==> config.mk <==
export PLATFORM = ihp-sg13g2
export DESIGN_NAME = spi_master_rx
export DESIGN_NICKNAME = d
export VERILOG_FILES = /design/src/rtl/spi_rx_pkg.sv /design/src/rtl/sync_2ff.sv /design/src/rtl/spi_master_rx.sv
export SDC_FILE = /design/constraint.sdc
export NUM_CORES = 1
export LEC_CHECK = 0
export BUFFER_PORTS_ARGS = -buffer_cell sg13g2_buf_2
export CAP_MARGIN = 20
export CORE_ASPECT_RATIO = 2
export CORE_MARGIN = 17
export CORE_UTILIZATION = 45
export DETAILED_ROUTE_END_ITERATION = 6
export HOLD_SLACK_MARGIN = 0.03
export PLACE_DENSITY = 0.77
export RECOVER_POWER = 100
export SYNTH_ARGS = -nofsm -noshare
export SYNTH_HDL_FRONTEND = slang
export SYNTH_SLANG_ARGS = --single-unit
==> constraint.sdc <==
create_clock -name clk -period 1.4 [get_ports clk]
set_input_delay 0.28 -clock clk [delete_from_list [all_inputs] [get_ports clk]]
set_output_delay 0.28 -clock clk [all_outputs]
set_load 0.03 [all_outputs]
==> src/rtl/spi_rx_pkg.sv <==
// spi_rx_pkg: shared state encoding and defaults for the SPI receive master
package spi_rx_pkg;
  typedef enum logic [1:0] {
    IDLE  = 2'd0,
    START = 2'd1,
    SHIFT = 2'd2,
    STOP  = 2'd3
  } state_t;
  localparam int DATA_BITS_DEF = 32;
endpackage

==> src/rtl/sync_2ff.sv <==
// sync_2ff: two-flop synchronizer for a single asynchronous bit
module sync_2ff (
  input  logic clk,
  input  logic rst,
  input  logic d,
  output logic q
);
  logic meta;
  // two back-to-back flops give metastability time to resolve
  always_ff @(posedge clk) begin
    meta <= rst ? 1'b0 : d;
    q    <= rst ? 1'b0 : meta;
  end
endmodule

==> src/rtl/spi_master_rx.sv <==
// spi_master_rx: CPOL=0 SPI master that receives one DATA_BITS word per request
module spi_master_rx
  import spi_rx_pkg::*;
#(
  parameter int CLK_DIV   = 4,
  parameter int DATA_BITS = DATA_BITS_DEF
) (
  input  logic                 clk,
  input  logic                 rst,
  input  logic                 ena,
  input  logic                 miso,
  output logic                 sclk,
  output logic                 cs_n,
  output logic                 not_busy,
  output logic [DATA_BITS-1:0] rx_data,
  output logic                 rx_valid
);
  localparam int CW = $clog2(CLK_DIV);
  localparam int BW = (DATA_BITS > 1) ? $clog2(DATA_BITS) : 1;
  state_t               state, nxt;
  logic [CW-1:0]        cnt;
  logic [BW-1:0]        bit_cnt;
  logic [DATA_BITS-1:0] sr;
  logic                 miso_s;
  logic                 cnt_last, bit_last;
  logic                 sclk_d, cs_n_d, not_busy_d, rise, done;
  assign cnt_last = cnt == CW'(CLK_DIV - 1);
  assign bit_last = bit_cnt == BW'(DATA_BITS - 1);
  sync_2ff u_sync (
    .clk(clk),
    .rst(rst),
    .d  (miso),
    .q  (miso_s)
  );
  // state register
  always_ff @(posedge clk) state <= rst ? IDLE : nxt;
  // next-state: each phase lasts CLK_DIV cycles; SHIFT ends after the last bit's low phase
  always_comb begin
    nxt = IDLE;
    case (state)
      IDLE:    nxt = ena ? START : IDLE;
      START:   nxt = cnt_last ? SHIFT : START;
      SHIFT:   nxt = (cnt_last && !sclk && bit_last) ? STOP : SHIFT;
      STOP:    nxt = cnt_last ? IDLE : STOP;
      default: nxt = IDLE;
    endcase
  end
  // output decode: next values of the registered outputs; sclk doubles as the SHIFT phase bit
  always_comb begin
    sclk_d     = (nxt == SHIFT) && ((state != SHIFT) || (cnt_last ? !sclk : sclk));
    cs_n_d     = !(nxt == START || nxt == SHIFT);
    not_busy_d = nxt == IDLE;
    rise       = sclk_d && !sclk;
    done       = (state == STOP) && (nxt == IDLE);
  end
  // registered outputs, counters and shift register; sample miso on every sclk rise
  always_ff @(posedge clk) begin
    if (rst) begin
      sclk     <= 1'b0;
      cs_n     <= 1'b1;
      not_busy <= 1'b1;
      rx_valid <= 1'b0;
      rx_data  <= '0;
      cnt      <= '0;
      bit_cnt  <= '0;
      sr       <= '0;
    end else begin
      sclk     <= sclk_d;
      cs_n     <= cs_n_d;
      not_busy <= not_busy_d;
      rx_valid <= done;
      cnt      <= (state == IDLE || cnt_last) ? '0 : cnt + CW'(1);
      bit_cnt  <= (state == IDLE) ? '0 : bit_cnt + BW'(state == SHIFT && cnt_last && !sclk && !bit_last);
      if (rise) sr <= {sr[DATA_BITS-2:0], miso_s};
      if (done) rx_data <= sr;
    end
  end
endmodule

==> results of run 1 <==
[flip-flops by register name, indices dropped and copies added (netlist names)]
register	flops
rx_data	32
sr	32
bit_cnt	5
cnt	2
state	2
cs_n	1
not_busy	1
rx_valid	1
sclk	1
u_sync.meta	1
u_sync.q	1
[layer usage]
layer   GRT usage  vias up  wire length, um
Metal1          -     1347                -
Metal2      0.176     1039             6070
Metal3     0.0751       58             3330
Metal4   0.000385        0              306
Metal5          0        -                0
[synth_stat cells (2+ instances only)]
library cell / count / area [um^2]
xnor2_1: 3 / 43.5
dfrbpq_1: 79 / 3870
and4_1: 2 / 29.0
mux2_1: 33 / 599
nand4_1: 2 / 21.8
mux2_2: 2 / 39.9
buf_1: 16 / 116
a21oi_1: 38 / 345
nor2_1: 9 / 65.3
nor3_1: 3 / 27.2
and3_1: 3 / 38.1
nand2_1: 65 / 472
buf_8: 4 / 94.3
nand3_1: 3 / 27.2
inv_1: 3 / 16.3
nor2b_1: 36 / 327
[layout by cell type, fill, tap and decap left out, drive strengths merged, types with 2 or more instances in the layout]
master and instances:
buf 96, dfrbpq 79, tiehi 79, nand2 66
a21oi 39, nor2b 36, mux2 35, nor2 9
inv 5, nor3 4, and3 3, xnor2 3
nand3 3, nor4 2, nand4 2, and4 2
[worst max-delay path, cell delays in order, from the launching register on]
cell and delay (ns):
dfrbpq_1 0.24, nand2_2 0.07, buf_1 0.15, nor4_1 0.21, buf_1 0.21, and4_1 0.19, nor3_1 0.04
[cell families after synthesis]
logic type / after synthesis / share of synthesized area
multiplexers: 35 / 0.101
flip-flops: 79 / 0.612
other: 1 / 0.00115
XOR/XNOR: 3 / 0.00688
buffers and inverters: 25 / 0.0399
AO/OA/AOI/OAI: 41 / 0.0599
AND/OR/NAND/NOR: 133 / 0.180
[final cells by class]
cell class / count / share of cell area
tie cells: 79 / 0.0716
clock buffers: 17 / 0.0935
multi-input cells: 212 / 0.273
clock inverters: 1 / 0.000680
inverters: 4 / 0.00340
repair buffers: 79 / 0.0745
flip-flops and latches: 79 / 0.483
[power groups by stage]
stage               sequential [uW]  clock (uW)  combinational, uW
global placement               3090           0               79.7
finish                         3070        2400               84.2
CTS                            3070        2430               82.1
floorplan                      3100           0               58.4
global route                   3070        2520               96.8
detailed placement             3100           0               81.7
[per-stage QoR]
stage / utilization / hold WS (ns) / worst slack, ns / std cells
floorplan: - / 0.246 / 0.295 / 395
global placement: 0.538 / 0.251 / 0.144 / 448
detailed placement: 0.538 / 0.252 / 0.0813 / 449
CTS: 0.594 / 0.133 / 0.0316 / 467
global route: 0.590 / 0.105 / 0.0113 / 471
finish: 0.590 / 0.135 / 0.151 / 471
[final timing paths]
check	cells past startpoint	endpoint	slack, ns
min	2	u_sync.meta	0.14
max reg2reg	6	bit_cnt[3]	0.15
max	6	bit_cnt[3]	0.15
min reg2reg	1	u_sync.q	0.26
[timing repair]
item                       CTS  global route
setup buffers                0             4
setup endpoints to repair    0            17
hold buffers                 0             0
==> results by stage, run 1 <==
Status:
- The run finished, with violations left.
- The checks that failed: fanout limit.

Yosys:
- For this run, the number of Yosys warnings is 1.
- The cell count after synthesis is ~320.
- In this run, synthesis produced a sequential element count of 79.
- For this run, the register share of the synthesized area comes to 0.612.
- The post-synthesis area per instance is around 20 um^2.
- The cell area after synthesis is roughly 6300 um^2.
- The count of unique library cells instantiated by Yosys is 32.
- The prevailing post-synth register cell is dfrbpq_1.

Clock network:
- The H-tree was split into 4 levels.
- Clock latency on the worst-skew pair, taken at its later pin, is ~0.30 ns.
- The maximum buffer depth of the clock tree is 2.
- After clock tree synthesis, the clock-pin slew on the worst setup and hold paths is about 0.030 ns.
- The number of sinks driven by the clock tree is 79.
- The buffer type at the clock tree root is buf_8.
- The number of CTS-inserted buffers is 17.
- In this run, post-CTS repair resized a total of 0 instances.
- TritonCTS built the clock tree.

Worst setup path:
- STA classifies the critical path startpoint as a flip-flop.
- The largest driver fanout on the critical path is 8.
- The type of the worst setup path is flip-flop to flip-flop.
- The data arrival at the endpoint of the critical path is between 1 and 1.5 ns.
- At the worst endpoint, the required time is 1.56 ns.
- The worst register-to-register path begins at cnt[0].
- The sort of element at the end of the critical path is a flip-flop.
- The critical path launch point is cnt[0].

Power:
- Across the VDD grid, the largest voltage drop is roughly 7.2 mV.
- The fraction of power consumed by combinational cells is 0.015.
- Internal power comes to around 4800 uW.
- The leakage power is between 0.3 and 0.4 uW.
- Summing internal, switching and leakage power gives between 5000 and 6000 uW.
- The power per standard cell area is around 700 nW/um^2.
- In this run the power spent charging and discharging nets is 755 uW.
- Of the total power, the share spent switching nets is 0.136.
- The sequential power share is 0.553.
- The share of total power dissipated in the clock network is 0.432.

Detailed routing:
- The mean routed wirelength per cell is 20.6 um.
- The routed via count divided by cell count is a little over 5.
- The total number of vias is 2444.
- After the first detailed-routing iteration, the DRC count stood at roughly 120.
- The number of routed nets with antenna violations is 0.
- Wires add up to approximately 9700 um.
- In the routed design, unresolved DRC markers number 0.
- The detailed-routing iteration count for the pre-antenna-repair pass is 4.

Final layout:
- The count of fill cells added during filler insertion is 727.
- The count of antenna diodes in the layout is 0.
- The final layout contains around 480 nets.
- The sequential cells in the finished layout cover a total of approximately 3900 um^2.
- Summing all multi-input logic gate instances after layout gives ~2200 um^2.
- From synthesis to final layout, the design area changed by 26.6%.
- In the final layout, the share of cells above drive strength 1 is 0.0637.
- The finished cells cover 8010 um^2.

Die:
- The initial core utilization is 0.466.
- The floorplan has 43 rows.
- The floorplan step set the die height to 202 um.
- The die covers approximately 24000 um^2.
- The width of the die is ~120 um.
- The total number of tap cells is 0.
- For this design the top-level I/O count stands at 40.
- The core region is 13600 um^2.

GRT:
- The initial antenna violation count was 0.
- The first global-routing pass estimated 15700 um of wire.
- The via count of the first global-routing pass is roughly 2400.
- After global routing the overflow that remains totals 0.
- The pin count of the biggest net entering global routing is 17.
- Across every metal layer, demand over resource in global routing totals 0.0599.

Place:
- During placement, the flow inserted port buffers numbering 39.
- The final RePlAce weighted congestion is approximately 0.48.
- The wire-length estimate of the detail-placed layout is about 7500 um.
- Once placement finished, the instance area stood at around 7300 um^2.

Timing:
- Setup violations remaining at the end of the flow were counted as 0.
- The share of the clock period used by the worst path is 0.892.
- The headroom to the max-slew limit is 0.908.
- Setup repair after global routing left no endpoint under its margin.
- The slew at the pin closest to its max-slew limit is 0.230 ns.
- The final count of pins violating max slew is 0.
- Across the routed clock network, the largest skew measured is roughly 0.014 ns.
- Summed over all failing endpoints, the final setup total negative slack is 0 ns.
- Based on the critical path, the design can be clocked at up to roughly 800 MHz.
- The hold violation count in the final report is 0.
- The routed design could run at a clock period as short as between 1 and 1.5 ns.
- The max-fanout violation count is 1.

Min path:
- The worst min-delay path category is input port to flip-flop.
- In this run the most critical hold path is launched from miso.

Run:
- The count of maximum capacitance violations is 0.
Power figures use the tool's default switching activity.
==> inputs of run 2 (changes only) <==
Settings changed: RECOVER_POWER 100 to 25.
==> results by stage, run 2 (synthesis gave the netlist of run 1 again) <==
Timing:
- The slew at the pin closest to its max-slew limit was 0.204 ns (-0.0268 ns).
- The final count of pins violating max slew is 0 (unchanged).
- The final clock skew is 0.0151 ns (+0.00129 ns).
- The setup violation total in the final timing report came to 0 (unchanged).
- The share of the clock period used by the worst path is 0.898 (+0.00529).
- The maximum operating frequency is 796 MHz (-0.59%).
- The worst hold margin is 0.135 ns (-0.0000380 ns).
- The hold violation count in the final report is 0 (unchanged).
- The final critical path time including I/O delays and setup is 1.26 ns (+0.00741 ns).
- The aggregate negative setup slack is 0 ns (unchanged).
- The max-fanout violation count is 1 (unchanged).
- The headroom to the max-slew limit is 0.919 (+0.0107).

Die:
- The total number of tap cells is 0 (unchanged).
- The initial core utilization is 0.466 (unchanged).
- The site row count was 43 (unchanged).
- The die boundary height is 202 um (unchanged).
- The I/O pin count is 40 (unchanged).
- The total die area is 23800 um^2 (unchanged).
- The width of the die is 118 um (unchanged).
- The core region area was 13600 um^2 (unchanged).

Detailed routing:
- The detailed-routing iteration count for the pre-antenna-repair pass is 4 (unchanged).
- The total Metal3 wirelength after detailed routing is 3350 um (+0.60%).
- The Metal4 wire length is 282 um (-7.8%).
- The number of routed nets with antenna violations is 0 (unchanged).
- The routed via count divided by cell count was 5.19 (unchanged).
- The total number of vias is 2444 (unchanged).
- The count of unresolved DRC violations after routing is 0 (unchanged).
- The DRC marker count from the first detailed-route iteration is 125 (+7.8%).
- The wire length after detailed routing is 9740 um (+0.36%).
- The mean routed wirelength per cell came to 20.7 um (+0.36%).
- The wire length on Metal2 is 6100 um (+0.64%).

Power:
- The maximum VDD drop is 7.14 mV (-0.27%).
- The leakage power came to 0.389 uW (about the same).
- The power per standard cell area was 690 nW/um^2 (-0.39%).
- The overall power after layout is 5550 uW (about the same).

Place:
- The count of buffers from port buffering is 39 (unchanged).
- The final RePlAce weighted congestion is 0.477 (unchanged).
- The area after detailed placement is 7310 um^2 (unchanged).
- The detailed-placement wirelength estimate is 7490 um (unchanged).

Worst setup path:
- The count of buffering cells on the critical path with inverters included came to 4 (+2).
- The element type at the critical path start is a flip-flop.
- The type of the worst setup path is flip-flop to flip-flop.
- STA classifies the critical path endpoint as a flip-flop.
- The worst path required time is 1.55 ns (about the same).
- The largest driver fanout on the critical path is 8 (unchanged).
- The cell class contributing the biggest share of worst-path delay is buffers and inverters.
- For this design, the slowest cell found on the critical path is dfrbpq_1.
- Counting stages on the worst path, the most repeated cell is buf_1.
- The data arrival at the endpoint of the critical path was 1.41 ns (about the same).
- Walking the worst path, the cells encountered are buf_1 -> inv_1 -> nor3_2 -> buf_1 -> buf_1 -> nand2_1 -> a21oi_1.
- The biggest cell delay along the critical path is 0.21 ns (-0.03 ns).
- The setup slack on the worst flop-to-flop path is 0.14 ns (about the same).

Clock network:
- The clock-pin slew reported for the worst setup and hold paths after clock tree synthesis is 0.03 ns (about the same).
- The number of CTS-inserted buffers is 17 (unchanged).
- The tree is rooted in a buf_8.
- TritonCTS built the clock tree.
- The count of H-tree levels built during CTS is 4 (unchanged).
- The source-to-sink clock delay at the later pin of the worst-skew pair is 0.30 ns (about the same).
- The number of hold buffers added after CTS is 0 (unchanged).
- The number of sinks driven by the clock tree came to 79 (unchanged).
- The maximum buffer depth of the clock tree is 2 (unchanged).

GRT:
- The initial antenna violation count is 0 (unchanged).
- The global-route wire length before repair is 15700 um (unchanged).
- The via count of the first global-routing pass is 2446 (unchanged).
- The sum of overflow across all layers after global routing is 0 (unchanged).
- The pin count of the biggest net entering global routing came to 17 (unchanged).
- The overall routing resource usage came to 0.0599 (unchanged).

Final layout:
- The number of nets in the final layout was 476 (unchanged).
- The largest registers in the layout are rx_data: 32 flops, sr: 32 flops, bit_cnt: 5 flops.
- The count of antenna diodes in the layout is 0 (unchanged).
- The final design utilization is 0.592 (+0.00227).
- Compared with the post-synthesis result, the final layout area differs by 27.1%.
- The fraction of final layout cells with drive strength greater than 1 came to 0.0892 (+0.0255).
- The library cells used most frequently in the layout, excluding fill and tap cells, are dfrbpq_1, tiehi, nand2_1.
- The final cell area excluding filler cells is 8040 um^2 (+0.38%).

Run:
- The count of maximum capacitance violations is 0 (unchanged).

Min path:
- The worst hold path belongs to the class input port to flip-flop.

Status:
- The checks that failed: fanout limit.
- The flow ran to the end, but the final reports show violations.
## run 2: changes by cell type in the layout (fill, tap and decap cells not counted)
cell    change
buf_1      -11
buf_2      +11
nor4_1      -1
nor4_2      +1
## run 2: cell type report
type | instances | area [um^2]
clock inverters | 1 | 5.44
flip-flops and latches | 79 | 3870
clock buffers | 17 | 749
tie cells | 79 | 573
fillers | 720 | 5530
multi-input cells | 212 | 2200
repair buffers | 79 | 617
inverters | 4 | 27.2
## run 2: worst reg2reg max path, stage delays in order (launching register included)
cell and delay (ns):
dfrbpq_1 0.21, buf_1 0.17, inv_1 0.12, nor3_2 0.13, buf_1 0.10, buf_1 0.18, nand2_1 0.11, a21oi_1 0.09
## run 2: where the power goes
part / switching [uW] / internal [uW] / total (uW)
clock: 687 / 1710 / 2400
sequential: 4.40 / 3060 / 3070
combinational: 63.3 / 21.2 / 84.5
## run 2: repair_timing
| item | in CTS | in global routing |
|---|---|---|
| resized for setup | 0 | 0 |
| setup buffers | 0 | 4 |
| endpoints found under the setup margin | 0 | 17 |
## run 2: metal layers
metal   up-vias  track usage  share of wire
Metal5        -            0              0
Metal1     1345            -              -
Metal3       53       0.0751           0.34
Metal2     1046        0.176           0.63
Metal4        0     0.000385          0.029
## run 2: worst paths after layout
check / start / end / cells after the start
worst min register to register: u_sync.meta / u_sync.q / 1
worst min-delay path: miso / u_sync.meta / 2
worst max register to register: state[0] / rx_data[28] / 7
worst max-delay path: state[0] / rx_data[28] / 7
## run 2: stage by stage
step | cells | setup WS, ns
3_3_place_gp | 448 | 0.144
4_1_cts | 467 | 0.0316
6_report | 471 | 0.143
3_5_place_dp | 449 | 0.0813
5_1_grt | 471 | -0.000928
2_1_floorplan | 395 | 0.295
==> inputs of run 3 (changes only) <==
Settings changed: ABC_AREA from default to 1, CORE_UTILIZATION 45 to 30, PLACE_DENSITY 0.77 to 0.58.
==> results by stage, run 3 <==
Yosys:
- The synthesized flop and latch total is 79 (unchanged).
- The warning count from the yosys run is 1 (unchanged).
- The most common cell in the synthesized netlist is dfrbpq_1.
- The share of Yosys cell area claimed by the top area cell type is 0.595 (-0.0167).
- The area share of and/or/nand/nor cells after synthesis is 0.209 (+0.0297).
- The combinational family with the most area after synthesis is simple AND/OR/NAND/NOR gates.
- The count of unique library cells instantiated by Yosys was 20 (-38%).
- The cell count after synthesis is 416 (+31%).
- The multiplexer area fraction after synthesis is 0 (-0.101).
- The post-synthesis area per instance is 15.6 um^2 (-22%).
- The area fraction in compound gates after synthesis is 0.0996 (+0.0396).
- The commonest cells after synthesis are dfrbpq_1, inv_1, nand2_1.
- The post-synthesis xor/xnor area fraction is 0.00223 (-0.00465).
- The fraction of the yosys area taken by sequential cells was 0.595 (-0.0167).
- The cell area after synthesis is 6510 um^2 (+2.8%).
- The most used flip-flop cell after synthesis is dfrbpq_1.
- The cell taking the most area after synthesis is dfrbpq_1.
- Ranked by total cell area, the synthesized netlist is headed by dfrbpq_1, nand2_1, inv_1, nor2b_1, nand3_1.

Min path:
- The hold path depth came to 2 (unchanged).
- In this run the most critical hold path is launched from miso.
- The worst hold path endpoint is u_sync.meta.
- The min-delay analysis places its worst path in the category input port to flip-flop.

Die:
- The initial core utilization is 0.307 (-0.159).
- The width of the die came to 138 um (+17%).
- The total number of tap cells was 0 (unchanged).
- The I/O pin count is 40 (unchanged).
- The total die area came to 33500 um^2 (+41%).
- The site row count is 54 (+26%).
- The die boundary height was 242 um (+20%).
- The core region area is 21200 um^2 (+56%).

Timing:
- The worst hold margin was 0.140 ns (+0.00499 ns).
- The setup violation total in the final timing report was 0 (unchanged).
- The final critical path time including I/O delays and setup came to 1.29 ns (+0.0296 ns).
- The final count of pins violating max slew is 0 (unchanged).
- The hold violation count in the final report was 0 (unchanged).
- The maximum operating frequency is 777 MHz (-2.3%).
- The share of the clock period used by the worst path is 0.919 (+0.0212).
- The headroom to the max-slew limit came to 0.913 (-0.00546).
- The max-fanout violation count is 1 (unchanged).
- The final clock skew came to 0.00710 ns (-0.00796 ns).
- The slew at the pin closest to its max-slew limit came to 0.217 ns (+0.0137 ns).

GRT:
- The global-route wire length before repair is 16900 um (+7.7%).
- The pin count of the biggest net entering global routing is 17 (unchanged).
- The initial antenna violation count is 0 (unchanged).
- The overall routing resource usage was 0.0450 (-0.0149).
- The via count of the first global-routing pass is 2839 (+16%).
- The sum of overflow across all layers after global routing is 0 (unchanged).

Power:
- The cell-internal power is 4800 uW (+0.19%).
- The leakage power is 0.831 uW (+110%).
- The power per standard cell area is 670 nW/um^2 (-2.9%).
- The maximum VDD drop was 13.3 mV (+87%).
- The fraction of power spent switching nets is 0.140 (+0.00420).
- The fraction of power consumed by combinational cells is 0.018 (+0.003).
- The overall power after layout is 5590 uW (+0.69%).
- The net switching power figure is 783 uW (+3.8%).
- The part of the total power dissipated in the clock network is 0.432 (about the same).
- The sequential power share is 0.549 (-0.004).

Clock network:
- The number of sinks driven by the clock tree is 79 (unchanged).
- The maximum buffer depth of the clock tree is 2 (unchanged).
- The count of H-tree levels built during CTS is 4 (unchanged).
- The clock-pin slew reported for the worst setup and hold paths after clock tree synthesis was 0.03 ns (about the same).
- The number of CTS-inserted buffers is 17 (unchanged).
- The source-to-sink clock delay at the later pin of the worst-skew pair is 0.29 ns (about the same).
- The buffer type at the clock tree root is buf_8.
- The CTS tree is done.

Worst setup path:
- The startpoint identified for the worst register-to-register timing path is cnt[0].
- The type of the worst setup path is flip-flop to flip-flop.
- The setup slack on the worst flop-to-flop path came to 0.11 ns (-0.03 ns).
- The worst path required time is 1.57 ns (+0.02 ns).
- The sort of element at the end of the critical path is a flip-flop.
- STA classifies the critical path startpoint as a flip-flop.
- The data arrival at the endpoint of the critical path came to 1.45 ns (+0.04 ns).
- The largest driver fanout on the critical path was 8 (unchanged).
- The worst register-to-register path ends at sr[22].
- The number of cells traversed by the worst register-to-register path is 10 (+3).

Place:
- The count of placed standard cells including taps is 555 (+24%).
- The final RePlAce weighted congestion came to 0.464 (-2.7%).
- The count of buffers from port buffering was 39 (unchanged).
- The detailed-placement wirelength estimate is 7990 um (+6.7%).

Run:
- The count of maximum capacitance violations was 0 (unchanged).

Final layout:
- The final design utilization is 0.394 (-0.198).
- From synthesis to final layout, the design area changed by 28.1%.
- The non-filler instance count after layout is 579 (+23%).
- The count of antenna diodes in the layout came to 0 (unchanged).
- In the layout the commonest cells are dfrbpq_1, tiehi, inv_1.
- The largest registers in the layout are rx_data: 32 flops, sr: 32 flops, bit_cnt: 5 flops.
- The fraction of final layout cells with drive strength greater than 1 came to 0.0794 (-0.00972).
- The number of nets in the final layout is 584 (+23%).

Detailed routing:
- The DRC marker count from the first detailed-route iteration is 93 (-26%).
- The detailed-routing iteration count for the pre-antenna-repair pass is 4 (unchanged).
- The routed via count divided by cell count is 4.74 (-8.6%).
- The number of routed nets with antenna violations is 0 (unchanged).
- The wire length after detailed routing is 10200 um (+4.5%).
- The total number of vias came to 2746 (+12%).
- The count of unresolved DRC violations after routing is 0 (unchanged).
- The mean routed wirelength per cell is 17.6 um (-15%).

Status:
- The final reports fail on fanout limit.
- The flow ran to the end, but the final reports show violations.
-- run 3: cell count changes after synthesis, moves of 3 or more --
cell	delta
mux2_1	-33
o21ai_1	+34
nand3_1	+33
nor2_1	+3
and3_1	-3
nand2_1	+6
a21oi_1	-3
buf_8	-4
buf_2	+3
inv_1	+71
-- run 3: area by class of cell --
class	count	area (um^2)
multi-input combinational	238	2020
fill	1390	12800
clock buffer	17	749
inverter	75	410
sequential	79	3870
timing repair buffer	90	702
clock inverter	1	5.44
tie	79	573
-- run 3: worst max-delay path: stages (launching register included) --
cell	delay, ns
dfrbpq_1	0.21
nand2_2	0.08
nor2_2	0.09
xnor2_1	0.13
nand2_1	0.10
nor2_2	0.10
nand2_2	0.10
buf_2	0.12
buf_4	0.10
nand2_1	0.04
nor2b_1	0.09
-- run 3: per-layer routing --
metal | vias to the layer above | GRT usage | wire, um
Metal5 | - | 0 | 0
Metal4 | 0 | 0 | 154
Metal3 | 31 | 0.0599 | 3870
Metal2 | 1117 | 0.129 | 6150
Metal1 | 1598 | - | -
-- run 3: cells by family after synthesis --
logic type,Yosys count
simple gates,166
buf+inv,98
flops,79
compound gates,71
xor+xnor,1
other cells,1
-- run 3: worst max-delay path by stage --
stage	start	end	slack, ns	cells past startpoint
global route	cnt[0]	sr[27]	-0.008	10
finish	cnt[0]	sr[22]	0.11	10
floorplan	sclk	sr[25]	0.26	10
CTS	cnt[0]	sr[22]	0.007	10
global placement	cnt[0]	sr[27]	0.09	10
detailed placement	cnt[0]	sr[22]	0.02	10
-- run 3: power by group through the flow --
stage / registers, uW / logic [uW] / clock network, uW
global route: 3070 / 121 / 2550
CTS: 3070 / 102 / 2470
floorplan: 3100 / 70.3 / 0
detailed placement: 3100 / 102 / 0
global placement: 3100 / 99.8 / 0
finish: 3070 / 103 / 2420
-- run 3: what timing repair did --
action	in CTS	in global routing
hold buffers	0	0
gates resized for setup	0	3
setup buffers	0	6
endpoints found under the setup margin	0	25
-- run 3: metrics by stage --
stage / instance area, um^2 / setup slack, ns / setup TNS, ns
after floorplan: 7070 / 0.256 / 0
after global placement: 7590 / 0.0926 / 0
after detailed placement: 7590 / 0.0200 / 0
after CTS: 8340 / 0.00661 / 0
after global routing: 8340 / -0.00797 / -0.0211
final: 8340 / 0.114 / 0
